`src/rtl/usb_rx_decoder.sv`:
```
// USB receive decoder: NRZI decode, bit unstuffing with violation check, LSB-first word assembly.
// Latency: one cycle from the last bit of a word (or from the EOP strobe) to word_valid/out_done.
// Backpressure: none; one line bit is consumed in every cycle where bstr_in_ready is high.
module usb_rx_decoder #(
    parameter int WIDTH      = 8,
    parameter int STUFF_LEN  = 6,
    parameter bit IDLE_LEVEL = 1'b1,
    parameter bit UNSTUFF_EN = 1'b1
) (
    input  logic                     clk,
    input  logic                     rst,
    input  logic                     bstr_in,
    input  logic                     bstr_in_ready,
    input  logic                     in_done,
    output logic [WIDTH-1:0]         word_out,
    output logic                     word_valid,
    output logic                     out_done,
    output logic [$clog2(WIDTH)-1:0] out_nbits,
    output logic                     stuff_err
);
    localparam int BW = $clog2(WIDTH);
    localparam int OW = $clog2(STUFF_LEN + 1);

    typedef enum logic [1:0] {
        IDLE  = 2'd0,
        RECV  = 2'd1,
        ERROR = 2'd2
    } state_t;

    state_t           state;
    state_t           state_nxt;
    logic             prev_level;
    logic [OW-1:0]    ones_cnt;
    logic [BW-1:0]    bit_cnt;
    logic [WIDTH-1:0] shift;

    logic dbit;
    logic take;
    logic is_stuff;
    logic accept;
    logic violation;

    // Bit classification: decoded value, and whether it is data, a stuff bit or a violation.
    always_comb begin
        dbit      = (bstr_in == prev_level);
        take      = bstr_in_ready && !in_done && (state != ERROR);
        is_stuff  = UNSTUFF_EN && (ones_cnt == OW'(STUFF_LEN));
        accept    = take && !is_stuff;
        violation = take && is_stuff && dbit;
    end

    // State register.
    always_ff @(posedge clk or posedge rst) begin
        if (rst) begin
            state <= IDLE;
        end else begin
            state <= state_nxt;
        end
    end

    // Next-state logic: EOP always returns to IDLE and overrides any bit in the same cycle.
    always_comb begin
        state_nxt = state;
        if (in_done) begin
            state_nxt = IDLE;
        end else begin
            case (state)
                IDLE:    if (bstr_in_ready) state_nxt = RECV;
                RECV:    if (violation)     state_nxt = ERROR;
                ERROR:   state_nxt = ERROR;
                default: state_nxt = IDLE;
            endcase
        end
    end

    // Datapath: line history, ones run length, shift register and registered outputs.
    always_ff @(posedge clk or posedge rst) begin
        if (rst) begin
            word_out   <= '0;
            word_valid <= 1'b0;
            out_done   <= 1'b0;
            out_nbits  <= '0;
            stuff_err  <= 1'b0;
            prev_level <= IDLE_LEVEL;
            ones_cnt   <= '0;
            bit_cnt    <= '0;
            shift      <= '0;
        end else begin
            word_valid <= 1'b0;
            out_done   <= 1'b0;
            stuff_err  <= 1'b0;
            if (in_done) begin
                out_done <= 1'b1;
                if (state == ERROR) begin
                    out_nbits <= '0;
                end else begin
                    out_nbits <= bit_cnt;
                    // Bits above bit_cnt are still zero from the last clear.
                    if (bit_cnt != '0) word_out <= shift;
                end
                prev_level <= IDLE_LEVEL;
                ones_cnt   <= '0;
                bit_cnt    <= '0;
                shift      <= '0;
            end else if (bstr_in_ready) begin
                prev_level <= bstr_in;
                if (violation) begin
                    stuff_err <= 1'b1;
                end else if (take && is_stuff) begin
                    ones_cnt <= '0;
                end else if (accept) begin
                    if (UNSTUFF_EN) ones_cnt <= dbit ? ones_cnt + 1'b1 : '0;
                    if (bit_cnt == BW'(WIDTH - 1)) begin
                        word_out   <= {dbit, shift[WIDTH-2:0]};
                        word_valid <= 1'b1;
                        bit_cnt    <= '0;
                        shift      <= '0;
                    end else begin
                        shift[bit_cnt] <= dbit;
                        bit_cnt        <= bit_cnt + 1'b1;
                    end
                end
            end
        end
    end
endmodule
```
`config.mk`:
```
export PLATFORM = asap7
export DESIGN_NAME = usb_rx_decoder
export DESIGN_NICKNAME = d
export VERILOG_FILES = /design/src/rtl/usb_rx_decoder.sv
export SDC_FILE = /design/constraint.sdc
export NUM_CORES = 1
export LEC_CHECK = 0
export ABC_AREA = 1
export BUFFER_PORTS_ARGS = -buffer_cell BUFx2_ASAP7_75t_R
export CAP_MARGIN = 30
export CORE_ASPECT_RATIO = 1.2
export CORE_MARGIN = 1.2
export CORE_UTILIZATION = 38
export CORNER = BC
export DETAILED_ROUTE_END_ITERATION = 8
export PLACE_DENSITY = 0.55
export SYNTH_ARGS = -nofsm -noshare
export SYNTH_HDL_FRONTEND = slang
export SYNTH_SLANG_ARGS = --single-unit
```
`constraint.sdc`:
```
# times in ps, capacitances in fF
create_clock -name clk -period 210 [get_ports clk]
set_input_delay 31.5 -clock clk [delete_from_list [all_inputs] [get_ports clk]]
set_output_delay 31.5 -clock clk [all_outputs]
set_load 2 [all_outputs]
```
* Yosys cells after proc, flatten, opt, wreduce, memory -nomap -nowiden
Cells that the tools add are included.
** Storage, ports and cells
- Input port bits :: 5
- Output and inout port bits :: 14
- Register bits :: 31
- Logic and storage cells :: 90
** Cells by class
- Eq/ne operators :: 12
- Multiplexer cells :: 46
- Add/subtract/negate cells :: 2
- Reduce and logical (&&, ||, !) cells :: 18
- $lt $le $gt $ge :: 2
** Operators by type and width (number)
- 8-bit two-way mux :: 14
- 3-bit two-way mux :: 13
- 1-bit two-way mux :: 13
- 8-bit bitwise mux :: 1
- 2-bit != test (second input constant) :: 4
- 7-bit AND reduction :: 1
- 3-bit by 1-bit adder with 3-bit output (second input constant) :: 2
- 3-bit equality test (second input constant) :: 2
- 1-bit logical AND :: 6
- 2-bit two-way mux :: 3
- 3-bit != test (second input constant) :: 2
- 2-bit case mux with 3 select lines :: 1
- 2-bit nonzero test :: 3
- 3-bit nonzero test :: 2
- 3-bit by 4-bit < comparator with 1-bit output (second input constant) :: 1
- 4-bit AND reduction :: 1
- 1-bit demux with 3-bit select :: 1
- 3-bit by 1-bit greater-or-equal comparator with 1-bit output (second input constant) :: 1
- 3-bit AND reduction :: 1
- 2-bit by 1-bit equality test with 1-bit output (second input constant) :: 1
- 2-bit equality test (second input constant) :: 1
- 1-bit logical NOT :: 2
- 2-bit logical NOT :: 1
- 2-bit by 1-bit != test with 1-bit output (second input constant) :: 1
- 2 further kinds :: 2

* Longest topological paths before layout
Gate-level depths: netlist of the first run.
- Depth after elaboration :: 11
- Mapped depth :: 8
- Gate-level depth less buffers :: 7

* Least setup slack after synthesis of the first run
OpenSTA, ideal clock, no wires.
- Kind :: register to register
- Start point :: register state[1]
- End point :: register word_out[0]
- Cell stages (with the launch flop) :: 8
- Clock period less this slack :: 188.1 ps
- Path buffers :: 0
- Setup slack :: 21.9 ps
- Arrival :: 173.1 ps
- Setup time :: 15.0 ps
- Required time :: 195.0 ps
- Cell sequence :: DFFASRHQNx1 INVx2 NAND2x2 NAND2x2 OAI21x1 NAND2x2 OAI21x1 NAND2x2
** On the way
- Word-level cells in the longest chain between the ends :: 6
- Elaborated cells between the ends (all ways) :: 11
- Classes of those cells :: eq/ne (5); reduce/logical (6)
** RTL lines
- start, declared :: line 30 : state_t state;
- start signal, assigned :: line 57 : state <= state_nxt;
- 2-bit != test :: line 46 : take = bstr_in_ready && !in_done && (state != ERROR);
- 1-bit logical AND :: line 46
- 1-bit logical AND :: line 49, 109
- 1-bit logical AND :: line 49 : violation = take && is_stuff && dbit;
- 2-bit != test (no source line)
- 7-bit AND reduction (no source line) (*)
- end signal, assigned :: line 99 : if (bit_cnt != '0) word_out <= shift;
- end signal, assigned :: line 114 : word_out <= {dbit, shift[WIDTH-2:0]};
- end, declared :: line 15 : output logic [WIDTH-1:0] word_out,
Every way passes the cells marked *; elsewhere a longest branch is shown, timed or not.
A chain may end at the register's enable or synchronous reset.

* Final worst setup path of the first run
- Start point :: register bit_cnt[1]
- End point :: register word_out[1]
** On the way
- Word-level cells in the longest chain between the ends :: 3
- Elaborated cells between the ends (all ways) :: 5
- Classes of those cells :: eq/ne (2); reduce/logical (3)
** RTL lines
- start, declared :: line 34 : logic [BW-1:0] bit_cnt;
- start signal, assigned :: line 120 : bit_cnt <= bit_cnt + 1'b1;
- 3-bit nonzero test or 3-bit equality test (tied branches) :: line 99, 113
- 2-bit by 1-bit != test with 1-bit output (no source line) or 2-bit nonzero test (tied branches)
- 7-bit AND reduction (no source line) (*)
Marked as above.

==> results of run 1 <==
critical path, cell delays in order (launching register included):
cell and delay (ps):
DFFASRHQNx1 67, NOR2x2 18, AOI21x1 11, BUFx3 19, AOI21x1 10, BUFx3 24, NAND3x1 14, NAND2x2 9
routing by layer:
metal | GRT usage (%) | wire length, um | vias up
M7 | 0 | 0 | -
M3 | 10.2 | 223 | 47
M5 | 1.73 | 17 | 0
M2 | 9.67 | 165 | 947
M6 | 0 | 0 | 0
M1 | - | - | 677
M4 | 1.72 | 20 | 17
metrics by stage:
stage	hold slack [ps]	setup slack [ps]	util (%)	power, uW	cell area [um2]
6_report	6.21	20.0	47.7	717	32.6
5_1_grt	4.44	15.8	47.7	744	32.6
4_1_cts	1.07	21.6	47.6	723	32.5
3_5_place_dp	39.1	25.3	46.3	555	31.6
3_3_place_gp	38.9	25.1	46.3	556	31.6
2_1_floorplan	21.5	21.9	-	516	28.4
area by class of cell:
class | instances | area (um2)
repair buffers | 31 | 2.42
fillers | 387 | 35.7
well taps | 66 | 1.92
flip-flops and latches | 30 | 11.4
inverters | 37 | 1.79
tie cells | 30 | 1.31
multi-input cells | 113 | 13.0
clock buffers | 7 | 0.831
power by group through the flow:
stage                     Sequential [uW]  Combinational [uW]  Clock, uW
after floorplan                       223                 292          0
after global placement                247                 309          0
after detailed placement              247                 308          0
after CTS                             242                 309        172
after global routing                  244                 322        178
final                                 242                 306        169
timing repair:
action / in CTS / in global routing
gates resized for setup: 0 / 0
endpoints found under the hold margin: 3 / 1
setup buffers: 0 / 0
hold buffers: 1 / 1
registers in the layout (all words and copies together) (netlist names):
signal	count
shift	7
stuff_err	1
word_valid	1
word_out	8
out_nbits	3
bit_cnt	3
prev_level	1
ones_cnt	3
state	2
out_done	1
kinds of logic after synthesis:
group / count (synthesis)
buffers and inverters: 46
flip-flops: 30
other: 1
AND/OR/NAND/NOR: 70
XOR/XNOR: 3
AO/OA/AOI/OAI: 40
placed cells by master (no fill, tap or decap), types with 9 or more instances in the layout:
cell type,synthesis,final
AO21x1,11,11
AND3x1,9,9
INVx1,31,31
OAI21x1,20,20
NOR2x1,9,9
NAND3x1,9,9
BUFx3,4,11
NAND2x2,12,12
NAND2x1,19,19
TIEHIx1,1,30
BUFx2,1,25
DFFASRHQNx1,30,30
worst max-delay path by stage:
stage | end | slack (ps) | cells past startpoint
3_3_place_gp | word_out[0]$_DFFE_PP0P_ | 25 | 7
3_5_place_dp | word_out[6]$_DFFE_PP0P_ | 25 | 7
5_1_grt | word_out[1]$_DFFE_PP0P_ | 16 | 7
4_1_cts | word_out[6]$_DFFE_PP0P_ | 22 | 7
2_1_floorplan | word_out[0]$_DFFE_PP0P_ | 22 | 7
6_report | word_out[1]$_DFFE_PP0P_ | 20 | 7
==> results.yml, run 1 <==
floorplanning:
  die_h_um: 11.7
  die_area_um2: 118
  num_rows: 33
  chipWidth_um: 10.1
  core_um2: 68.3
  num_io_pins: 19
  start_util_pct: 39.7
hold_path:
  hp-class: "in -> async"
yosys:
  synthTopCellsByCount: "INVx1 (31), DFFASRHQNx1 (30), OAI21x1 (20)"
  synth_xor_area_share_pct: 1.77
  synth_compound_area_share_pct: 16.3
  synthFlopType: "DFFASRHQNx1"
  synth_area_leaders: "DFFASRHQNx1 (42%), OAI21x1 (8.6%), NAND2x2 (6.4%)"
  synth_adder_area_share_pct: 0
  netlist.area_leader.share_pct: 41.9
  ys_warn_count: 1
  synthDistinctLibCells: 26
  ys_async_sr_fraction_pct: 100
  syn_inst: 190
  synth-simple-area-share_pct: 29.7
  synth-seq-cells: 30
  synth_most_common_cell: "INVx1"
  ys_seq_area_share_pct: 41.9
  synth_comb_area_leader: "simple AND/OR/NAND/NOR gates"
  syn_area_um2: 27.1
  avgSynthCellArea_um2: 0.143
  yosysTopAreaCell: "DFFASRHQNx1"
power:
  cellPowerDensity_nw_per_um2: 22000
  ir_worst_vdd_v: 0.00481
  pwr-share-clk_pct: 23.6
  switching_share_pct: 42.6
  power.switching_uw: 306
  p_seq_share_pct: 33.7
  intPower_uw: 411
  p_leak_uw: 0.0151
  p_comb_share_pct: 42.7
layout:
  fin_cells: 314
  final_net_count: 253
  diodes: 0
  drive_above_1_share_pct: 26.6
  area_growth_pct: 20.1
global_route:
  grtUsageTotal_pct: 4.80
  grt_max_degree: 17
  grt_pass1_wl_um: 718
  grt_pass1_vias: 1614
  overflow: 0
route:
  drt_first_pass_iters: 2
  drc_errors: 0
  dr.first_iter.drc_count: 16
  ant_nets: 0
  avgViaCountPerCell: 5.38
  drt-total-wl_um: 426
  post_drt_wl_per_cell_um: 1.36
  num_vias: 1688
sta:
  rsz0062_at_grt: "false"
  drv_slew: 0
  timing.final.crit_share_pct: 90.5
  tightest_slew_ps: 59.6
  tns_ps: 0
  skew_ps: 2.76
  min_period_ps: 190
  setup_viol: 0
  fmaxAchievable_mhz: 5260
  hold_viol_final: 0
  slew_headroom_pct: 81.4
flow_run:
  max_cap_viol_count: 0
cts:
  htree_num_levels: 2
  clkLatencyLatePin_ps: 36
  cts_buffers: 5
  clock_path_buffers: 2
  clkTransAtPathRegs_ps: 21
  cts_tree: "built"
  root_buffer: "BUFx2"
  cts_sinks: 30
critical_path:
  arrival_ps: 213
  cp-start-kind: "flop"
  cp-end-kind: "flop"
  r2r_slack_ps: 20
  critPathLaunch: "bit_cnt[1]$_DFFE_PP0P_"
  cp_data_required_time_ps: 233
  reg2reg_depth: 7
  crit_type: "reg -> reg"
  worstReg2RegEnd: "word_out[1]$_DFFE_PP0P_"
  cp_max_fo: 9
  reg2reg_from: "bit_cnt[1]$_DFFE_PP0P_"
place:
  dp_cells: 305
  portBuffers: 18
  hpwlAfterDp_um: 346
  gp_congestion: 0.508
outcome:
  status: "complete, no violations"
(Power assumes the default switching activity.)
==> run 2: changes to the inputs <==
--- a/config.mk
+++ b/config.mk
@@ -13,6 +13,7 @@
 export CORE_UTILIZATION = 38
 export CORNER = BC
 export DETAILED_ROUTE_END_ITERATION = 8
+export GPL_TIMING_DRIVEN = 0
 export PLACE_DENSITY = 0.55
 export SYNTH_ARGS = -nofsm -noshare
 export SYNTH_HDL_FRONTEND = slang
==> results.yml, run 2 (synthesis gave the netlist of run 1 again) <==
critical_path:
  cpLargestDelayFamily: "buffers and inverters"
  cp.buffers_inverters: 4
  r2r_slack_ps: 14
  cp_slowest_stage_delay_ps: 45
  cp_max_fo: 8
  cp_data_required_time_ps: 235
  cp-start-kind: "flop"
  path_cells: "BUFx6f -> INVx2 -> AOI21x1 -> INVx1 -> NAND2x2 -> BUFx6f -> OAI21x1 -> NAND2x2"
  slowest_stage: "DFFASRHQNx1"
  arrival_ps: 221
  cp-end-kind: "flop"
  crit_type: "reg -> reg"
sta:
  fmaxAchievable_mhz: 5100
  rsz0062_at_grt: "false"
  skew_ps: 2.94
  drv_slew: 0
  slew_headroom_pct: 70.1
  min_period_ps: 196
  timing.final.crit_share_pct: 93.4
  tightest_slew_ps: 95.8
  hold_viol_final: 0
  setup_viol: 0
  tns_ps: 0
  whs_ps: 6.66
global_route:
  grt_max_degree: 31
  grt_pass1_wl_um: 715
  overflow: 0
  grt_pass1_vias: 1534
  grtUsageTotal_pct: 4.77
floorplanning:
  num_rows: 33
  start_util_pct: 39.7
  die_h_um: 11.7
  chipWidth_um: 10.1
  num_io_pins: 19
  core_um2: 68.3
  die_area_um2: 118
power:
  power.switching_uw: 309
  p_leak_uw: 0.0160
  intPower_uw: 421
  p_comb_share_pct: 47.2
  total_power_uw: 730
  cellPowerDensity_nw_per_um2: 22000
  ir_worst_vdd_v: 0.00502
  pwr-share-clk_pct: 22.8
  p_seq_share_pct: 30.0
  switching_share_pct: 42.3
route:
  drt-total-wl_um: 427
  wl_m2_um: 161
  ant_nets: 0
  avgViaCountPerCell: 5.21
  num_vias: 1646
  post_drt_wl_per_cell_um: 1.35
  drt_first_pass_iters: 3
  wl_m4_um: 17
  wl_m3_um: 229
  drc_errors: 0
  dr.first_iter.drc_count: 5
cts:
  clkLatencyLatePin_ps: 37
  clkTransAtPathRegs_ps: 22
  cts_resized: 0
  clock_path_buffers: 2
  root_buffer: "BUFx2"
  htree_num_levels: 2
  cts_sinks: 30
  cts_tree: "built"
  cts_buffers: 5
layout:
  final_common_cell: "INVx1"
  ff_latch_area_um2: 11.4
  final_net_count: 254
  largest_register_ffs: 8
  drive_above_1_share_pct: 27.2
  biggestRegsByFlops: "word_out: 8 flops, shift: 7 flops"
  multi_input_area_um2: 13.0
  top_register: "word_out"
  fillCellCount: 393
  diodes: 0
  mostFrequentLayoutCells: "INVx1 (31), DFFASRHQNx1 (30), TIEHIx1 (30)"
  final_core_util_pct: 48.6
  area_growth_pct: 22.3
place:
  gp_congestion: 0.513
  hpwlAfterDp_um: 318
  portBuffers: 18
hold_path:
  hp-class: "in -> reg"
flow_run:
  max_cap_viol_count: 0
outcome:
  status: "complete, no violations"
-- run 2: changes by cell type in the layout (fill, tap and decap cells not counted), sizes merged --
cell and change:
BUF +2
-- run 2: metal layers --
metal | vias to the layer above | GRT usage, % | share of wire (%)
M1 | 680 | - | -
M2 | 919 | 9.88 | 38
M3 | 30 | 9.72 | 54
M4 | 17 | 1.82 | 4.0
M5 | 0 | 1.87 | 4.2
M6 | 0 | 0 | 0
M7 | - | 0 | 0
-- run 2: repair_timing --
item | 4_1_cts | 5_1_grt
hold endpoints to repair | 1 | 0
setup endpoints to repair | 2 | 8
pin swaps | 1 | 1
gates cloned | 0 | 0
hold buffers | 1 | 0
setup buffers | 1 | 2
-- run 2: worst paths after layout --
kind                                             start                       to  cells past startpoint
worst min register to register    shift[3]$_DFFE_PP0P_     shift[3]$_DFFE_PP0P_                      1
worst min-delay path                           bstr_in   prev_level$_DFFE_PP1P_                      2
worst max register to register  bit_cnt[2]$_DFFE_PP0P_  word_out[1]$_DFFE_PP0P_                      8
max in group asynchronous                          rst     shift[1]$_DFFE_PP0P_                      3
worst max-delay path            bit_cnt[2]$_DFFE_PP0P_  word_out[1]$_DFFE_PP0P_                      8
min in group asynchronous                          rst     word_valid$_DFF_PP0_                      2
-- run 2: power groups by stage --
| stage | sequential [uW] | combinational [uW] | clock, uW |
|---|---|---|---|
| after floorplan | 223 | 292 | 0 |
| after global placement | 225 | 338 | 0 |
| after detailed placement | 225 | 340 | 0 |
| after CTS | 220 | 342 | 170 |
| after global routing | 221 | 361 | 175 |
| final | 219 | 344 | 166 |
-- run 2: cell type report --
cell class	count	share of cell area [%]
Tap cell	66	5.79
Multi-Input combinational cell	113	39.0
Clock buffer	8	2.55
Tie cell	30	3.95
Sequential cell	30	34.2
Inverter	37	5.40
Buffer	9	2.94
Timing Repair Buffer	23	6.10
-- run 2: stage by stage --
step | instance area (um2) | worst slack, ps | cells
3_5_place_dp | 31.7 | 2.09 | 303
5_1_grt | 33.2 | 7.56 | 316
6_report | 33.2 | 13.8 | 316
4_1_cts | 32.7 | 2.51 | 313
3_3_place_gp | 31.7 | 3.34 | 303
2_1_floorplan | 28.4 | 21.9 | 219
==> run 3: changes to the inputs <==
--- a/config.mk
+++ b/config.mk
@@ -9,12 +9,11 @@
 export BUFFER_PORTS_ARGS = -buffer_cell BUFx2_ASAP7_75t_R
 export CAP_MARGIN = 30
 export CORE_ASPECT_RATIO = 1.2
-export CORE_MARGIN = 1.2
 export CORE_UTILIZATION = 38
 export CORNER = BC
 export DETAILED_ROUTE_END_ITERATION = 8
 export GPL_TIMING_DRIVEN = 0
-export PLACE_DENSITY = 0.55
+export PLACE_DENSITY = 0.57
 export SYNTH_ARGS = -nofsm -noshare
 export SYNTH_HDL_FRONTEND = slang
 export SYNTH_SLANG_ARGS = --single-unit
==> constraint.sdc (replaced) <==
# times in ps, capacitances in fF
create_clock -name clk -period 180 [get_ports clk]
set_input_delay 27 -clock clk [delete_from_list [all_inputs] [get_ports clk]]
set_output_delay 27 -clock clk [all_outputs]
set_load 2 [all_outputs]
==> results.yml, run 3 (synthesis gave the netlist of run 1 again) <==
outcome:
  status: "complete, no violations"
critical_path:
  cp_max_fo: 9
  cp_data_required_time_ps: 204
  worstReg2RegEnd: "word_out[0]$_DFFE_PP0P_"
  cp-start-kind: "flop"
  arrival_ps: 197
  reg2reg_from: "bit_cnt[1]$_DFFE_PP0P_"
  r2r_slack_ps: 7
  crit_type: "reg -> reg"
  reg2reg_depth: 8
  cp-end-kind: "flop"
layout:
  top_register: "word_out"
  biggestRegsByFlops: "word_out: 8 flops, shift: 7 flops"
  stdcell_area_um2: 35.3
  final_net_count: 276
  fin_cells: 338
  mostFrequentLayoutCells: "DFFASRHQNx1 (30), TIEHIx1 (30), INVx1 (29)"
  diodes: 0
  drive_above_1_share_pct: 33.8
  final_core_util_pct: 51.6
  largest_register_ffs: 8
  ff_latch_area_um2: 11.4
  fillCellCount: 407
  multi_input_area_um2: 13.0
  area_growth_pct: 30.0
place:
  dp_cells: 303
  place_ws_ps: -26.7
  placed_area_um2: 31.7
  portBuffers: 18
  hpwlAfterDp_um: 311
  gp_congestion: 0.514
route:
  drt_first_pass_iters: 2
  avgViaCountPerCell: 5.12
  num_vias: 1731
  highest_layer: "M5"
  wl_m3_um: 225
  dr.first_iter.drc_count: 9
  wl_m2_um: 173
  drc_errors: 0
  drt-total-wl_um: 431
  post_drt_wl_per_cell_um: 1.28
  ant_nets: 0
  wl_m4_um: 20
floorplanning:
  die_area_um2: 109
  chipWidth_um: 9.72
  num_rows: 33
  start_util_pct: 39.7
  die_h_um: 11.3
  num_io_pins: 19
  core_um2: 68.3
sta:
  setup_viol: 0
  layout_setup_ws_ps: 7.02
  slew_headroom_pct: 70.5
  drv_slew: 0
  skew_ps: 2.54
  rsz0062_at_grt: "false"
  tightest_slew_ps: 94.4
  hold_viol_final: 0
  fmaxAchievable_mhz: 5780
  whs_ps: 2.87
  timing.final.crit_share_pct: 96.1
  min_period_ps: 173
cts:
  cts_sinks: 30
  clkLatencyLatePin_ps: 36
  cts_buffers: 5
  cts_tree: "built"
  htree_num_levels: 2
  clock_path_buffers: 2
  clkTransAtPathRegs_ps: 21
  root_buffer: "BUFx2"
power:
  p_leak_uw: 0.0182
  cellPowerDensity_nw_per_um2: 26700
  ir_worst_vdd_v: 0.00527
hold_path:
  hold_path.startpoint: "in_done"
  hold_path_end: "out_done$_DFF_PP0_"
  hp-class: "in -> reg"
  min_path_cells: 2
global_route:
  grt_pass1_vias: 1673
  grtUsageTotal_pct: 5.30
  overflow: 0
  grt_pass1_wl_um: 742
  grt_max_degree: 31
flow_run:
  max_cap_viol_count: 0
==> run 3: changes by cell type in the layout (fill, tap and decap cells not counted), sizes merged <==
cell / before / now
BUF: 40 / 62
==> run 3: cell type report <==
class,instances,share of cell area [%]
buffer,9,3.10
clock buffer,8,2.40
timing repair buffer,45,10.9
tap,66,5.45
sequential,30,32.2
tie,30,3.72
multi-input combinational,113,36.7
inverter,37,5.45
==> run 3: worst max-delay path, cell delays in order, from the launching register on <==
cell and delay [ps]:
DFFASRHQNx1 45, BUFx6f 17, AND2x2 16, NAND2x2 11
AO21x1 16, BUFx6f 17, BUFx3 16, NAND3x1 10
NAND2x2 8
==> run 3: worst max path at each step <==
stage	start	to	slack, ps
2_1_floorplan	state[1]$_DFFE_PP0P_	word_out[0]$_DFFE_PP0P_	-8
3_3_place_gp	state[1]$_DFFE_PP0P_	word_out[1]$_DFFE_PP0P_	-26
3_5_place_dp	state[1]$_DFFE_PP0P_	word_out[5]$_DFFE_PP0P_	-27
4_1_cts	bit_cnt[2]$_DFFE_PP0P_	word_out[1]$_DFFE_PP0P_	1
5_1_grt	bit_cnt[2]$_DFFE_PP0P_	word_out[1]$_DFFE_PP0P_	2
6_report	bit_cnt[1]$_DFFE_PP0P_	word_out[0]$_DFFE_PP0P_	7
==> run 3: what timing repair did <==
action,in CTS,in global routing
endpoints found under the setup margin,16,11
pin swaps,3,6
setup buffers,8,16
resized for setup,7,4
endpoints found under the hold margin,1,1
hold buffers,1,1
==> run 3: power breakdown <==
group          leakage [uW]  internal, uW  switching [uW]
registers           0.00315           238            17.3
clock network      0.000641           106            85.3
logic                0.0144           217             278
==> run 3: per-stage QoR <==
step / power [uW] / TNS (ps)
2_1_floorplan: 602 / -64.8
3_3_place_gp: 657 / -237
3_5_place_dp: 659 / -250
4_1_cts: 874 / 0
5_1_grt: 980 / 0
6_report: 942 / 0
==> run 3: per-layer routing <==
layer  up-vias  track usage, %
M7           -               0
M6           0               0
M5           0            1.68
M4          16            1.71
M3          38            11.6
M2         953            10.7
M1         724               -
